`config.mk`:
```
export PLATFORM = asap7
export DESIGN_NAME = hssaer_evt_asm
export DESIGN_NICKNAME = d
export VERILOG_FILES = /design/src/rtl/hssaer_evt_asm_pkg.sv /design/src/rtl/hssaer_fifo2.sv /design/src/rtl/hssaer_evt_asm.sv
export SDC_FILE = /design/constraint.sdc
export NUM_CORES = 1
export LEC_CHECK = 0
export BUFFER_PORTS_ARGS = -buffer_cell BUFx4_ASAP7_75t_R
export CAP_MARGIN = 20
export CORE_ASPECT_RATIO = 1.25
export CORE_MARGIN = 0.5
export CORE_UTILIZATION = 54
export CORNER = WC
export CTS_CLUSTER_DIAMETER = 25
export CTS_CLUSTER_SIZE = 24
export DETAILED_ROUTE_END_ITERATION = 8
export PLACE_DENSITY_LB_ADDON = 0.1
export SYNTH_ARGS = -nofsm -noshare
export SYNTH_HDL_FRONTEND = slang
export SYNTH_SLANG_ARGS = --single-unit
```
`constraint.sdc`:
```
# times in ps, capacitances in fF
create_clock -name clk -period 470 [get_ports clk]
set_input_delay 47 -clock clk [delete_from_list [all_inputs] [get_ports clk]]
set_output_delay 47 -clock clk [all_outputs]
set_load 0.5 [all_outputs]
```
`src/rtl/hssaer_evt_asm_pkg.sv`:
```
// Shared types and defaults for the HSSAER event assembler.
package hssaer_pkg;

  localparam int DSIZE_DEF  = 8;
  localparam int NCHUNK_DEF = 4;
  localparam int TO_MAX_DEF = 64;
  localparam int CNT_W      = 16;

  typedef enum logic [1:0] {
    ST_IDLE    = 2'd0,
    ST_COLLECT = 2'd1,
    ST_DROP    = 2'd2
  } state_e;

endpackage

```
`src/rtl/hssaer_fifo2.sv`:
```
// Two-entry first-in first-out buffer; entry 0 is always the head.
module hssaer_fifo2 #(
  parameter int W = 32
) (
  input  logic         clk,
  input  logic         _rst,
  input  logic         push,
  input  logic [W-1:0] din,
  input  logic         pop,
  output logic [W-1:0] dout,
  output logic         full,
  output logic         empty
);

  logic [1:0]   cnt_q, cnt_d;
  logic [W-1:0] e0_q, e0_d;
  logic [W-1:0] e1_q, e1_d;
  logic         do_pop;
  logic         do_push;

  assign dout  = e0_q;
  assign full  = (cnt_q == 2'd2);
  assign empty = (cnt_q == 2'd0);

  // Next occupancy and contents; a push into a full buffer only lands when a pop frees the head.
  always_comb begin
    cnt_d   = cnt_q;
    e0_d    = e0_q;
    e1_d    = e1_q;
    do_pop  = pop && (cnt_q != 2'd0);
    do_push = push && ((cnt_q != 2'd2) || do_pop);
    case ({do_push, do_pop})
      2'b10: begin
        if (cnt_q == 2'd0) e0_d = din;
        else               e1_d = din;
        cnt_d = cnt_q + 2'd1;
      end
      2'b01: begin
        e0_d  = e1_q;
        cnt_d = cnt_q - 2'd1;
      end
      2'b11: begin
        if (cnt_q == 2'd1) begin
          e0_d = din;
        end else begin
          e0_d = e1_q;
          e1_d = din;
        end
      end
      default: ;
    endcase
  end

  // Storage registers, cleared so the output word reads zero out of reset.
  always_ff @(posedge clk or negedge _rst) begin
    if (!_rst) begin
      cnt_q <= 2'd0;
      e0_q  <= '0;
      e1_q  <= '0;
    end else begin
      cnt_q <= cnt_d;
      e0_q  <= e0_d;
      e1_q  <= e1_d;
    end
  end

endmodule

```
`src/rtl/hssaer_evt_asm.sv`:
```
// Assembles NCHUNK decoded HSSAER chunks into one event word, with
// parity/truncation/overflow statistics and a two-entry output buffer.
module hssaer_evt_asm
  import hssaer_pkg::*;
#(
  parameter int DSIZE  = DSIZE_DEF,
  parameter int NCHUNK = NCHUNK_DEF,
  parameter int TO_MAX = TO_MAX_DEF
) (
  input  logic                    clk,
  input  logic                    _rst,
  input  logic [DSIZE-1:0]        in_d,
  input  logic                    in_st,
  input  logic                    in_dok,
  input  logic                    in_err,
  input  logic                    in_idle,
  output logic [DSIZE*NCHUNK-1:0] evt_data,
  output logic                    evt_valid,
  input  logic                    evt_ready,
  input  logic                    cnt_clr,
  output logic [CNT_W-1:0]        cnt_par,
  output logic [CNT_W-1:0]        cnt_trunc,
  output logic [CNT_W-1:0]        cnt_ovf,
  output logic                    busy
);

  localparam int WW = DSIZE * NCHUNK;
  localparam int IW = $clog2(NCHUNK + 1);
  localparam int TW = $clog2(TO_MAX + 1);

  state_e         state_q, state_d;
  logic [IW-1:0]  idx_q, idx_d;
  logic [TW-1:0]  tmr_q, tmr_d;
  logic [WW-1:0]  word_q, word_d;
  logic           busy_q, busy_d;
  logic [CNT_W-1:0] cnt_par_q, cnt_par_d;
  logic [CNT_W-1:0] cnt_trunc_q, cnt_trunc_d;
  logic [CNT_W-1:0] cnt_ovf_q, cnt_ovf_d;

  logic [WW-1:0]  chunk_word;
  logic           push;
  logic           pop;
  logic           par_inc;
  logic           trunc_inc;
  logic           ovf_inc;
  logic           fifo_full;
  logic           fifo_empty;

  function automatic logic [CNT_W-1:0] sat_inc(input logic [CNT_W-1:0] v, input logic inc);
    if (inc && (v != {CNT_W{1'b1}})) return v + {{(CNT_W-1){1'b0}}, 1'b1};
    return v;
  endfunction

  // New chunk shifted in below the chunks already collected.
  assign chunk_word = {word_q[WW-DSIZE-1:0], in_d};

  assign evt_valid = !fifo_empty;
  assign pop       = evt_valid && evt_ready;
  assign ovf_inc   = push && fifo_full && !pop;
  assign busy      = busy_q;
  assign cnt_par   = cnt_par_q;
  assign cnt_trunc = cnt_trunc_q;
  assign cnt_ovf   = cnt_ovf_q;

  // Frame sequencing: error beats idle beats strobe; a quiet gap of TO_MAX cycles truncates.
  always_comb begin
    state_d   = state_q;
    idx_d     = idx_q;
    tmr_d     = tmr_q;
    word_d    = word_q;
    push      = 1'b0;
    par_inc   = 1'b0;
    trunc_inc = 1'b0;
    case (state_q)
      ST_IDLE: begin
        if (in_st && !in_err) begin
          word_d  = {{(WW-DSIZE){1'b0}}, in_d};
          idx_d   = IW'(1);
          tmr_d   = '0;
          state_d = in_dok ? ST_COLLECT : ST_DROP;
        end
      end
      ST_COLLECT, ST_DROP: begin
        if (in_err || in_idle) begin
          state_d   = ST_IDLE;
          idx_d     = '0;
          tmr_d     = '0;
          trunc_inc = 1'b1;
        end else if (in_st) begin
          tmr_d = '0;
          if (idx_q == IW'(NCHUNK - 1)) begin
            state_d = ST_IDLE;
            idx_d   = '0;
            if (state_q == ST_COLLECT && in_dok) push    = 1'b1;
            else                                 par_inc = 1'b1;
          end else begin
            idx_d = idx_q + IW'(1);
            if (state_q == ST_COLLECT && in_dok) word_d  = chunk_word;
            else                                 state_d = ST_DROP;
          end
        end else if (tmr_q == TW'(TO_MAX - 1)) begin
          state_d   = ST_IDLE;
          idx_d     = '0;
          tmr_d     = '0;
          trunc_inc = 1'b1;
        end else begin
          tmr_d = tmr_q + TW'(1);
        end
      end
      default: begin
        state_d = ST_IDLE;
        idx_d   = '0;
        tmr_d   = '0;
      end
    endcase
    busy_d = (state_d != ST_IDLE);
  end

  // Statistics counters: saturating, with clear taking precedence over any increment.
  always_comb begin
    cnt_par_d   = cnt_clr ? '0 : sat_inc(cnt_par_q, par_inc);
    cnt_trunc_d = cnt_clr ? '0 : sat_inc(cnt_trunc_q, trunc_inc);
    cnt_ovf_d   = cnt_clr ? '0 : sat_inc(cnt_ovf_q, ovf_inc);
  end

  // FSM, assembly and counter registers.
  always_ff @(posedge clk or negedge _rst) begin
    if (!_rst) begin
      state_q     <= ST_IDLE;
      idx_q       <= '0;
      tmr_q       <= '0;
      word_q      <= '0;
      busy_q      <= 1'b0;
      cnt_par_q   <= '0;
      cnt_trunc_q <= '0;
      cnt_ovf_q   <= '0;
    end else begin
      state_q     <= state_d;
      idx_q       <= idx_d;
      tmr_q       <= tmr_d;
      word_q      <= word_d;
      busy_q      <= busy_d;
      cnt_par_q   <= cnt_par_d;
      cnt_trunc_q <= cnt_trunc_d;
      cnt_ovf_q   <= cnt_ovf_d;
    end
  end

  hssaer_fifo2 #(
    .W (WW)
  ) u_fifo (
    .clk   (clk),
    ._rst  (_rst),
    .push  (push),
    .din   (chunk_word),
    .pop   (pop),
    .dout  (evt_data),
    .full  (fifo_full),
    .empty (fifo_empty)
  );

endmodule

```
==> After elaboration in Yosys (flattened, before gate mapping) <==
Cells that the tools add are included.
{ "op_classes": {"n_mux": 58, "n_addsub": 7, "n_eq_ne": 22, "reduce_logical": 31} }
{ "ops": {"columns": ["operator", "n"], "rows": [
  ["16-bit two-way mux", 9],
  ["32-bit two-way mux", 4],
  ["24-bit two-way mux", 5],
  ["32-bit case mux with 3 select lines", 1],
  ["32-bit case mux with 2 select lines", 1],
  ["16-bit by 1-bit adder with 16-bit output (second input constant)", 3],
  ["16-bit inequality test (second input constant)", 3],
  ["24-bit case mux with 2 select lines", 1],
  ["7-bit two-way mux", 4],
  ["2-bit inequality test (second input constant)", 9],
  ["1-bit two-way mux", 17],
  ["2-bit nonzero test", 8],
  ["3-bit two-way mux", 5],
  ["2-bit two-way mux", 7],
  ["7-bit case mux with 2 select lines", 1],
  ["1-bit logical AND", 10],
  ["2-bit == test (second input constant)", 4],
  ["2-bit case mux with 2 select lines", 2],
  ["7-bit by 1-bit adder with 7-bit output (second input constant)", 1],
  ["7-bit by 6-bit == test with 1-bit output (second input constant)", 1],
  ["2-bit by 1-bit == test with 1-bit output (second input constant)", 3],
  ["3-bit case mux with 2 select lines", 1],
  ["6-bit AND reduction", 1],
  ["2-bit logical NOT", 2],
  ["other kinds (11)", 15]
]} }
{ "totals": {"reg_bits": 151, "output_inout_bits": 82, "wordCells": 129, "inputBits": 16} }

==> Logic depth before layout (Yosys ltp) <==
Gate-level depths: netlist (run 1).
{ "depth": {"depth_word": 13, "depth_mapped": 9, "depth_no_buf": 5} }

==> Modules after synthesis <==
From an unflattened synthesis (run 1), not the netlist that was laid out.
{ "hier_totals": {"hier_cells": 897, "hier_area_um2": 124.819} }
{ "by_module_without_submodules": {"columns": ["module", "instances", "area_each_um2", "seq_area_each_um2", "cells_each"], "rows": [
  ["hssaer_evt_asm", 1, 70.990, 32.222, 525],
  ["hssaer_fifo2", 1, 53.829, 25.019, 372]
]} }

==> Worst setup path after synthesis (run 1) <==
No wires, ideal clock.
{ "synth_timing": {"path_kind": "register to register", "start": "reg cnt_trunc_q[3], in the netlist cnt_trunc[3]", "end": "reg cnt_trunc_q[9], in the netlist cnt_trunc[9]", "n_path_buf": 3, "setup_ps": 10.6, "period_less_slack_ps": 511.0, "path_stages_with_launch": 9, "t_arrival_ps": 500.4, "t_required_ps": 459.4, "setup_slack_ps": -41.0, "cell_sequence": "DFFASRHQNx1 OR5x1 BUFx3 OR3x1 OR4x1 BUFx6f AO21x1 OA211x2 BUFx6f"} }
{ "synth_between": {"elab_chain_cells": 4, "word_cells_on_any_way": 8, "classes_between": "1 x add/sub; 1 x eq/ne; 4 x mux; 2 x reduce/logical"} }
{ "synth_lines": {"columns": ["item", "line", "rtl"], "rows": [
  ["from (decl)", "hssaer_evt_asm.sv:37", "logic [CNT_W-1:0] cnt_trunc_q, cnt_trunc_d;"],
  ["from (signal assigned)", "hssaer_evt_asm.sv:144", "cnt_trunc_q <= cnt_trunc_d;"],
  ["16-bit by 1-bit adder with 16-bit output / 16-bit inequality test (equally long branches)", "hssaer_evt_asm.sv:50", "if (inc && (v != {CNT_W{1'b1}})) return v + {{(CNT_W-1){1'b0}}, 1'b1};"],
  ["16-bit two-way mux / 1-bit logical AND (equally long branches)", "hssaer_evt_asm.sv:50", null],
  ["16-bit two-way mux / 1-bit two-way mux (equally long branches)", "hssaer_evt_asm.sv:51, hssaer_evt_asm.sv:50", null],
  ["16-bit two-way mux / 2-bit nonzero test (equally long branches)", null, null]
]} }
Several ways; a longest one is shown, not always the timed one. The select of a mux whose other input is x is not followed.
A chain may end at the register's enable or synchronous reset.

==> Worst setup path after layout (run 1) <==
{ "layout_timing": {"start": "reg state_q[1]", "end": "reg cnt_par_q[15], in the netlist cnt_par[15]"} }
{ "layout_between": {"elab_chain_cells": 10, "word_cells_on_any_way": 12, "classes_between": "2 x eq/ne; 6 x mux; 4 x reduce/logical"} }
{ "layout_lines": {"columns": ["item", "line", "rtl"], "rows": [
  ["from (decl)", "hssaer_evt_asm.sv:31", "state_e state_q, state_d;"],
  ["from (signal assigned)", "hssaer_evt_asm.sv:138", "state_q <= state_d;"],
  ["2-bit by 1-bit == test with 1-bit output", "hssaer_evt_asm.sv:74, hssaer_evt_asm.sv:94", null],
  ["1-bit logical AND", "hssaer_evt_asm.sv:94", "if (state_q == ST_COLLECT && in_dok) push = 1'b1;"],
  ["1-bit two-way mux", "hssaer_evt_asm.sv:94", null],
  ["1-bit two-way mux", "hssaer_evt_asm.sv:91", "if (idx_q == IW'(NCHUNK - 1)) begin"],
  ["1-bit two-way mux", "hssaer_evt_asm.sv:89", "end else if (in_st) begin"],
  ["1-bit two-way mux", "hssaer_evt_asm.sv:84", "if (in_err || in_idle) begin"],
  ["1-bit two-way mux (*)", "hssaer_evt_asm.sv:74", "case (state_q)"],
  ["1-bit logical AND (*)", "hssaer_evt_asm.sv:50", null],
  ["1-bit two-way mux (*)", "hssaer_evt_asm.sv:50", null],
  ["2-bit nonzero test (no line) (*)", null, null],
  ["to (signal assigned)", "hssaer_evt_asm.sv:143", "cnt_par_q <= cnt_par_d;"],
  ["to (decl)", "hssaer_evt_asm.sv:36", "logic [CNT_W-1:0] cnt_par_q, cnt_par_d;"]
]} }
Mark *: on every way between the ends. The rest lies on a longest branch, timed or not.

==> flow_metrics.py, run 1 <==
metrics = {
    "run_status": {
        "status": "complete, no violations",
    },
    "setup_path": {
        "slowest_stage": "DFFASRHQNx1",
        "cp_max_fo": 5,
        "cp_cell_sequence": "XNOR2x2, OR5x1, OR5x1, OR4x1, AOI21x1",
        "arrival_ps": 552,
        "slowest_delay_ps": 110,
        "cp_top_family": "simple AND/OR/NAND/NOR gates",
        "cp.required_ps": 556,
        "critPathKind": "register to register",
        "cp_num_buf_inv": 0,
        "cp-start-kind": "register",
        "cpMostUsedCell": "OR5x1",
        "cp-end-kind": "register",
    },
    "placement": {
        "dpl.hpwl_mm": 1.71,
        "port_buffers": 97,
        "gp_congestion": 0.551,
    },
    "final_layout": {
        "nFillCells": 1190,
        "diodes": 0,
        "area_growth_pct": 24.6,
        "drive_above_1_share": 0.315,
        "nNetsFinal": 1142,
    },
    "grt": {
        "grt.m2_usage": 0.262,
        "grt_first_pass_wirelength_mm": 3.92,
        "grtUsagem3": 0.261,
        "track_usage": 0.120,
        "busiest_layer": "M2",
        "use_m4": 0.0307,
        "grt_overflow": 0,
        "grt_pass1_vias": 8075,
        "grt_max_degree": 69,
    },
    "pwr": {
        "worst_ir_drop_vdd_mv": 2.75,
        "p_leak_uw": 1.78,
        "clock_power_share": 0.468,
        "power_density_nw_per_um2": 3910,
        "p_int_uw": 395,
        "swShare": 0.316,
        "pwr-share-seq": 0.413,
        "finalPower_uw": 580,
        "p_sw_uw": 183,
        "p_comb_frac": 0.119,
    },
    "clock_network": {
        "clockBufferDepth": 2,
        "clock_sinks": 151,
        "cts-root-buf": "BUFx4",
        "cts.reportedPaths.clkPinSlew_ps": 25,
        "numCtsBuffers": 17,
        "cts_tree": "built",
        "clock_latency_ps": 125,
        "ctsHtreeMaxLevel": 4,
        "cts_setup_buffers": 0,
    },
    "drt": {
        "post-route-drc-count": 0,
        "drtAntennaViolNets": 0,
        "viasPerCell": 6.96,
        "num_vias": 8773,
        "drt-total-wl_mm": 2.38,
        "firstDrtPassIters": 4,
        "wl_per_cell_um": 1.89,
        "drtIter0Drc": 225,
    },
    "die": {
        "fp.dieW_um": 14.3,
        "die-height_um": 17.6,
        "rows": 61,
        "core_um2": 218,
        "floorplan.initialDensity": 0.546,
        "ioPinCount": 98,
        "die-area_um2": 251,
    },
    "timing": {
        "fin_worst_skew_ps": 8.95,
        "setup_viol": 0,
        "rsz0062_at_grt": "true",
        "period_share": 0.991,
        "relSlewSlack": 0.406,
        "finalSetupTns_ps": 0,
        "hold_ws_ps": 7.98,
        "fmax_mhz": 2150,
        "worst-slew-pin-transition_ps": 190,
        "hold_violations": 0,
        "fin_crit_ps": 466,
        "slew_violations": 0,
    },
    "yosys": {
        "yosysWarningCount": 1,
        "synth_top_area_cell": "DFFASRHQNx1",
        "synth_cell_types": 32,
        "synth_top_flop_cell": "DFFASRHQNx1",
        "netlist.area_leader.share": 0.481,
        "synth_common_cells": "DFFASRHQNx1 (151), INVx1 (103), AO21x1 (78), AND2x2 (60), BUFx2 (53)",
        "ys_seq_area_frac": 0.481,
        "netlist_area_um2": 119,
        "avgSynthCellArea_um2": 0.145,
        "yosysMostFrequentCell": "DFFASRHQNx1",
        "netlist_instances": 818,
        "synthArstFlopShare": 1.00,
        "yosys_register_bits": 151,
        "synth.area.top_cells": "DFFASRHQNx1 (48%), AO21x1 (5.7%), AND2x2 (4.4%)",
    },
    "worst_hold_path": {
        "hp-class": "primary input to register",
    },
    "run": {
        "maxCapViolCount": 0,
    },
}
## flip-flops by register name, indices dropped and copies added (netlist names)
signal and count:
u_fifo.dout 32, u_fifo.e1_q 32, word_q 24, cnt_ovf 16
cnt_par 16, cnt_trunc 16, tmr_q 7, idx_q 3
state_q 2, u_fifo.cnt_q 2, busy 1
## routing by layer
metal / up-vias / routed length, µm
M1: 3288 / -
M2: 4877 / 824
M3: 527 / 1300
M4: 81 / 192
M5: 0 / 68
M6: 0 / 0
M7: - / 0
## final timing paths
kind                                       from               to  slack, ps  cells after the start
worst min register to register  u_fifo.dout[21]  u_fifo.dout[21]         82                      1
worst min-delay path                      in_st         tmr_q[0]          8                      3
worst max register to register       state_q[1]      cnt_par[15]          4                      5
max in group asynchronous                  _rst       word_q[18]        357                      5
min in group asynchronous                  _rst  u_fifo.e1_q[31]         20                      5
worst max-delay path                 state_q[1]      cnt_par[15]          4                      5
## cell families after synthesis
family,after synthesis,share of synthesized area
other,1,0.000368
and+or+nand+nor,273,0.214
DFF,151,0.481
AOI/OAI and AO/OA,224,0.221
xor gates and xnor gates,4,0.00539
buffers and inverters,165,0.0784
## tightest hold or removal path, delay by kind of cell
| family | cells | cell delay [ps] |
|---|---|---|
| buffers and inverters | 1 | 40 |
| AOI/OAI and AO/OA | 2 | 66 |
## metrics by stage
stage,std cells,utilization,area [µm²],worst slack (ps)
final,1261,0.681,148,4.19
after global routing,1261,0.681,148,-4.32
after CTS,1260,0.680,148,5.87
after detailed placement,1206,0.647,141,12.3
after global placement,1206,0.647,141,14.4
after floorplan,968,-,126,-41.0
## repair_timing
action                     CTS  global route
hold endpoints to repair    93             1
hold buffers                22             1
setup endpoints to repair    0            18
## placed cells by master (no fill, tap or decap), types with 4 or more instances in the layout
| cell | instances |
|---|---|
| NAND2x1 | 21 |
| OR3x1 | 50 |
| BUFx3 | 10 |
| INVx4 | 4 |
| INVx6 | 5 |
| OR4x1 | 21 |
| AO21x1 | 75 |
| OR5x1 | 15 |
| NOR2x1 | 31 |
| AOI22x1 | 8 |
| AND2x2 | 60 |
| OR2x2 | 14 |
| AOI21x1 | 40 |
| AND3x1 | 32 |
| OAI22x1 | 24 |
| NOR3x1 | 5 |
| AND4x1 | 15 |
| AO31x2 | 10 |
| OA211x2 | 13 |
| BUFx4 | 97 |
| DFFASRHQNx1 | 151 |
| BUFx2 | 82 |
| AND5x1 | 7 |
| TIEHIx1 | 151 |
| OA21x2 | 17 |
| BUFx6f | 9 |
| BUFx10 | 16 |
| AOI211x1 | 5 |
| OAI21x1 | 23 |
| INVx1 | 103 |
## area by class of cell
cell class	count	area, µm²	area share
Clock buffer	19	3.62	0.0244
Tie cell	151	6.60	0.0445
Timing Repair Buffer	201	18.5	0.125
Multi-Input combinational cell	501	52.5	0.354
Inverter	103	4.51	0.0304
Clock inverter	13	1.82	0.0123
Sequential cell	151	57.2	0.386
Tap cell	122	3.56	0.0240
## power by group through the flow
| stage | Combinational, µW | Clock [µW] | Sequential [µW] |
|---|---|---|---|
| floorplan | 45.1 | 0 | 242 |
| global placement | 65.5 | 0 | 245 |
| detailed placement | 65.9 | 0 | 245 |
| CTS | 68.8 | 273 | 240 |
| global route | 73.3 | 283 | 240 |
| finish | 69.3 | 271 | 239 |
(Power assumes the default switching activity.)
==> run 2, diff against run 1 <==
--- a/config.mk
+++ b/config.mk
@@ -9,7 +9,7 @@
 export CAP_MARGIN = 20
 export CORE_ASPECT_RATIO = 1.25
 export CORE_MARGIN = 0.5
-export CORE_UTILIZATION = 54
+export CORE_UTILIZATION = 55
 export CORNER = WC
 export CTS_CLUSTER_DIAMETER = 25
 export CTS_CLUSTER_SIZE = 24
==> constraint.sdc (replaced) <==
# times in ps, capacitances in fF
create_clock -name clk -period 570 [get_ports clk]
set_input_delay 57 -clock clk [delete_from_list [all_inputs] [get_ports clk]]
set_output_delay 57 -clock clk [all_outputs]
set_load 0.5 [all_outputs]
==> run 2 against run 1 <==
Net effect: clock skew decreased by 0.67 ps; clock power decreased by 17%; wire length decreased by 2.6%; sequential cell count unchanged; largest power group unchanged; non-clock buffer count decreased by 61; critical path type unchanged.
==> flow_metrics.py, run 2 (synthesized netlist as in run 1, its figures left out) <==
metrics = {
    "run_status": {
        "status": "complete, no violations",
    },
    "timing": {
        "rsz0062_at_grt": "false",
        "slew_violations": 0,
        "fmax_mhz": 1900,
        "worst-slew-pin-transition_ps": 182,
        "period_share": 0.921,
        "fin_crit_ps": 525,
        "setup_viol": 0,
        "relSlewSlack": 0.431,
        "hold_violations": 0,
        "finalSetupTns_ps": 0,
        "fin_worst_skew_ps": 8.28,
    },
    "pwr": {
        "worst_ir_drop_vdd_mv": 1.68,
        "power_density_nw_per_um2": 3320,
        "finalPower_uw": 477,
        "p_leak_uw": 1.66,
    },
    "grt": {
        "grt_first_pass_wirelength_mm": 3.78,
        "track_usage": 0.119,
        "grt_max_degree": 55,
        "grt_overflow": 0,
        "grt_pass1_vias": 7895,
    },
    "die": {
        "core_um2": 212,
        "fp.dieW_um": 14.2,
        "die-area_um2": 247,
        "rows": 60,
        "ioPinCount": 98,
        "floorplan.initialDensity": 0.562,
        "die-height_um": 17.4,
    },
    "setup_path": {
        "slowest_stage": "DFFASRHQNx1",
        "slowest_delay_ps": 134,
        "r2r_slack_ps": 45,
        "cp-start-kind": "register",
        "cp.required_ps": 664,
        "r2r_end": "cnt_par[5]",
        "cpMostUsedCell": "AND3x1",
        "cp_top_family": "simple AND/OR/NAND/NOR gates",
        "critPathKind": "register to register",
        "cp_max_fo": 8,
        "cp_cell_sequence": "XOR2x2, AND3x1, AND3x1, AND5x1, AO21x1",
        "arrival_ps": 619,
        "reg2reg_depth": 5,
        "cp-end-kind": "register",
        "r2r_start": "state_q[0]",
        "cp_num_buf_inv": 0,
    },
    "drt": {
        "num_vias": 8521,
        "firstDrtPassIters": 4,
        "drt-total-wl_mm": 2.32,
        "wl_per_cell_um": 1.94,
        "drtIter0Drc": 215,
        "post-route-drc-count": 0,
        "viasPerCell": 7.11,
        "drtAntennaViolNets": 0,
    },
    "final_layout": {
        "drive_above_1_share": 0.274,
        "final_util": 0.677,
        "multi_input_area_um2": 52.4,
        "nNetsFinal": 1081,
        "area_growth_pct": 20.5,
        "fin_area_um2": 143,
        "layout_common_cells": "DFFASRHQNx1 (151), TIEHIx1 (151), INVx1 (103)",
        "diodes": 0,
        "nFillCells": 1150,
        "seqCellArea_um2": 57.2,
    },
    "clock_network": {
        "clock_sinks": 151,
        "numCtsBuffers": 17,
        "clock_latency_ps": 126,
        "cts-root-buf": "BUFx4",
        "cts_tree": "built",
        "clockBufferDepth": 2,
        "cts_setup_buffers": 0,
        "ctsHtreeMaxLevel": 4,
        "hold_buffers": 13,
        "cts.reportedPaths.clkPinSlew_ps": 24,
    },
    "placement": {
        "dpl_cell_area_um2": 136,
        "dpl.hpwl_mm": 1.61,
        "port_buffers": 97,
        "gp_congestion": 0.556,
    },
    "worst_hold_path": {
        "hp-class": "primary input to asynchronous set/reset pin",
    },
    "run": {
        "maxCapViolCount": 0,
    },
}
run 2: power breakdown:
group          total (µW)  internal, µW  switching [µW]
logic                54.6          23.2            30.2
clock network         224           123             101
registers             198           186            11.0
total                 477           333             142
run 2: area by class of cell:
cell class	instances	area share
Multi-Input combinational cell	501	0.366
Tap cell	120	0.0244
Timing Repair Buffer	140	0.0950
Inverter	103	0.0314
Clock inverter	11	0.0104
Tie cell	151	0.0461
Clock buffer	21	0.0281
Sequential cell	151	0.399
run 2: how the worst max path moves through the flow:
stage,startpoint,end,slack (ps),depth (start not counted)
3_3_place_gp,state_q[0],cnt_par[5],61,5
4_1_cts,state_q[0],cnt_par[5],52,5
2_1_floorplan,cnt_trunc[3],cnt_trunc[9],59,8
3_5_place_dp,state_q[0],cnt_par[5],58,5
6_report,state_q[0],cnt_par[5],45,5
5_1_grt,state_q[0],word_q[13],34,5
run 2: metal layers:
layer / GRT usage / vias to the layer above / wire (µm)
M1: - / 3166 / -
M2: 0.261 / 4775 / 790
M3: 0.263 / 495 / 1290
M4: 0.0262 / 83 / 175
M5: 0.0311 / 2 / 63
M6: 0 / 0 / 0
M7: 0 / - / 0
run 2: per-stage QoR:
stage | worst slack [ps] | hold slack, ps | instances
after floorplan | 59.0 | 28.8 | 968
after global placement | 60.7 | 82.5 | 1146
after detailed placement | 58.1 | 83.0 | 1146
after CTS | 51.9 | 1.77 | 1191
after global routing | 34.2 | -0.157 | 1198
final | 44.8 | 5.75 | 1198
run 2: worst reg2reg max path, delay by kind of cell (launching register included):
family / cells / stage delay (ps)
XOR/XNOR: 1 / 79
flip-flops: 1 / 134
AND/OR/NAND/NOR: 3 / 256
AO/OA/AOI/OAI: 1 / 26
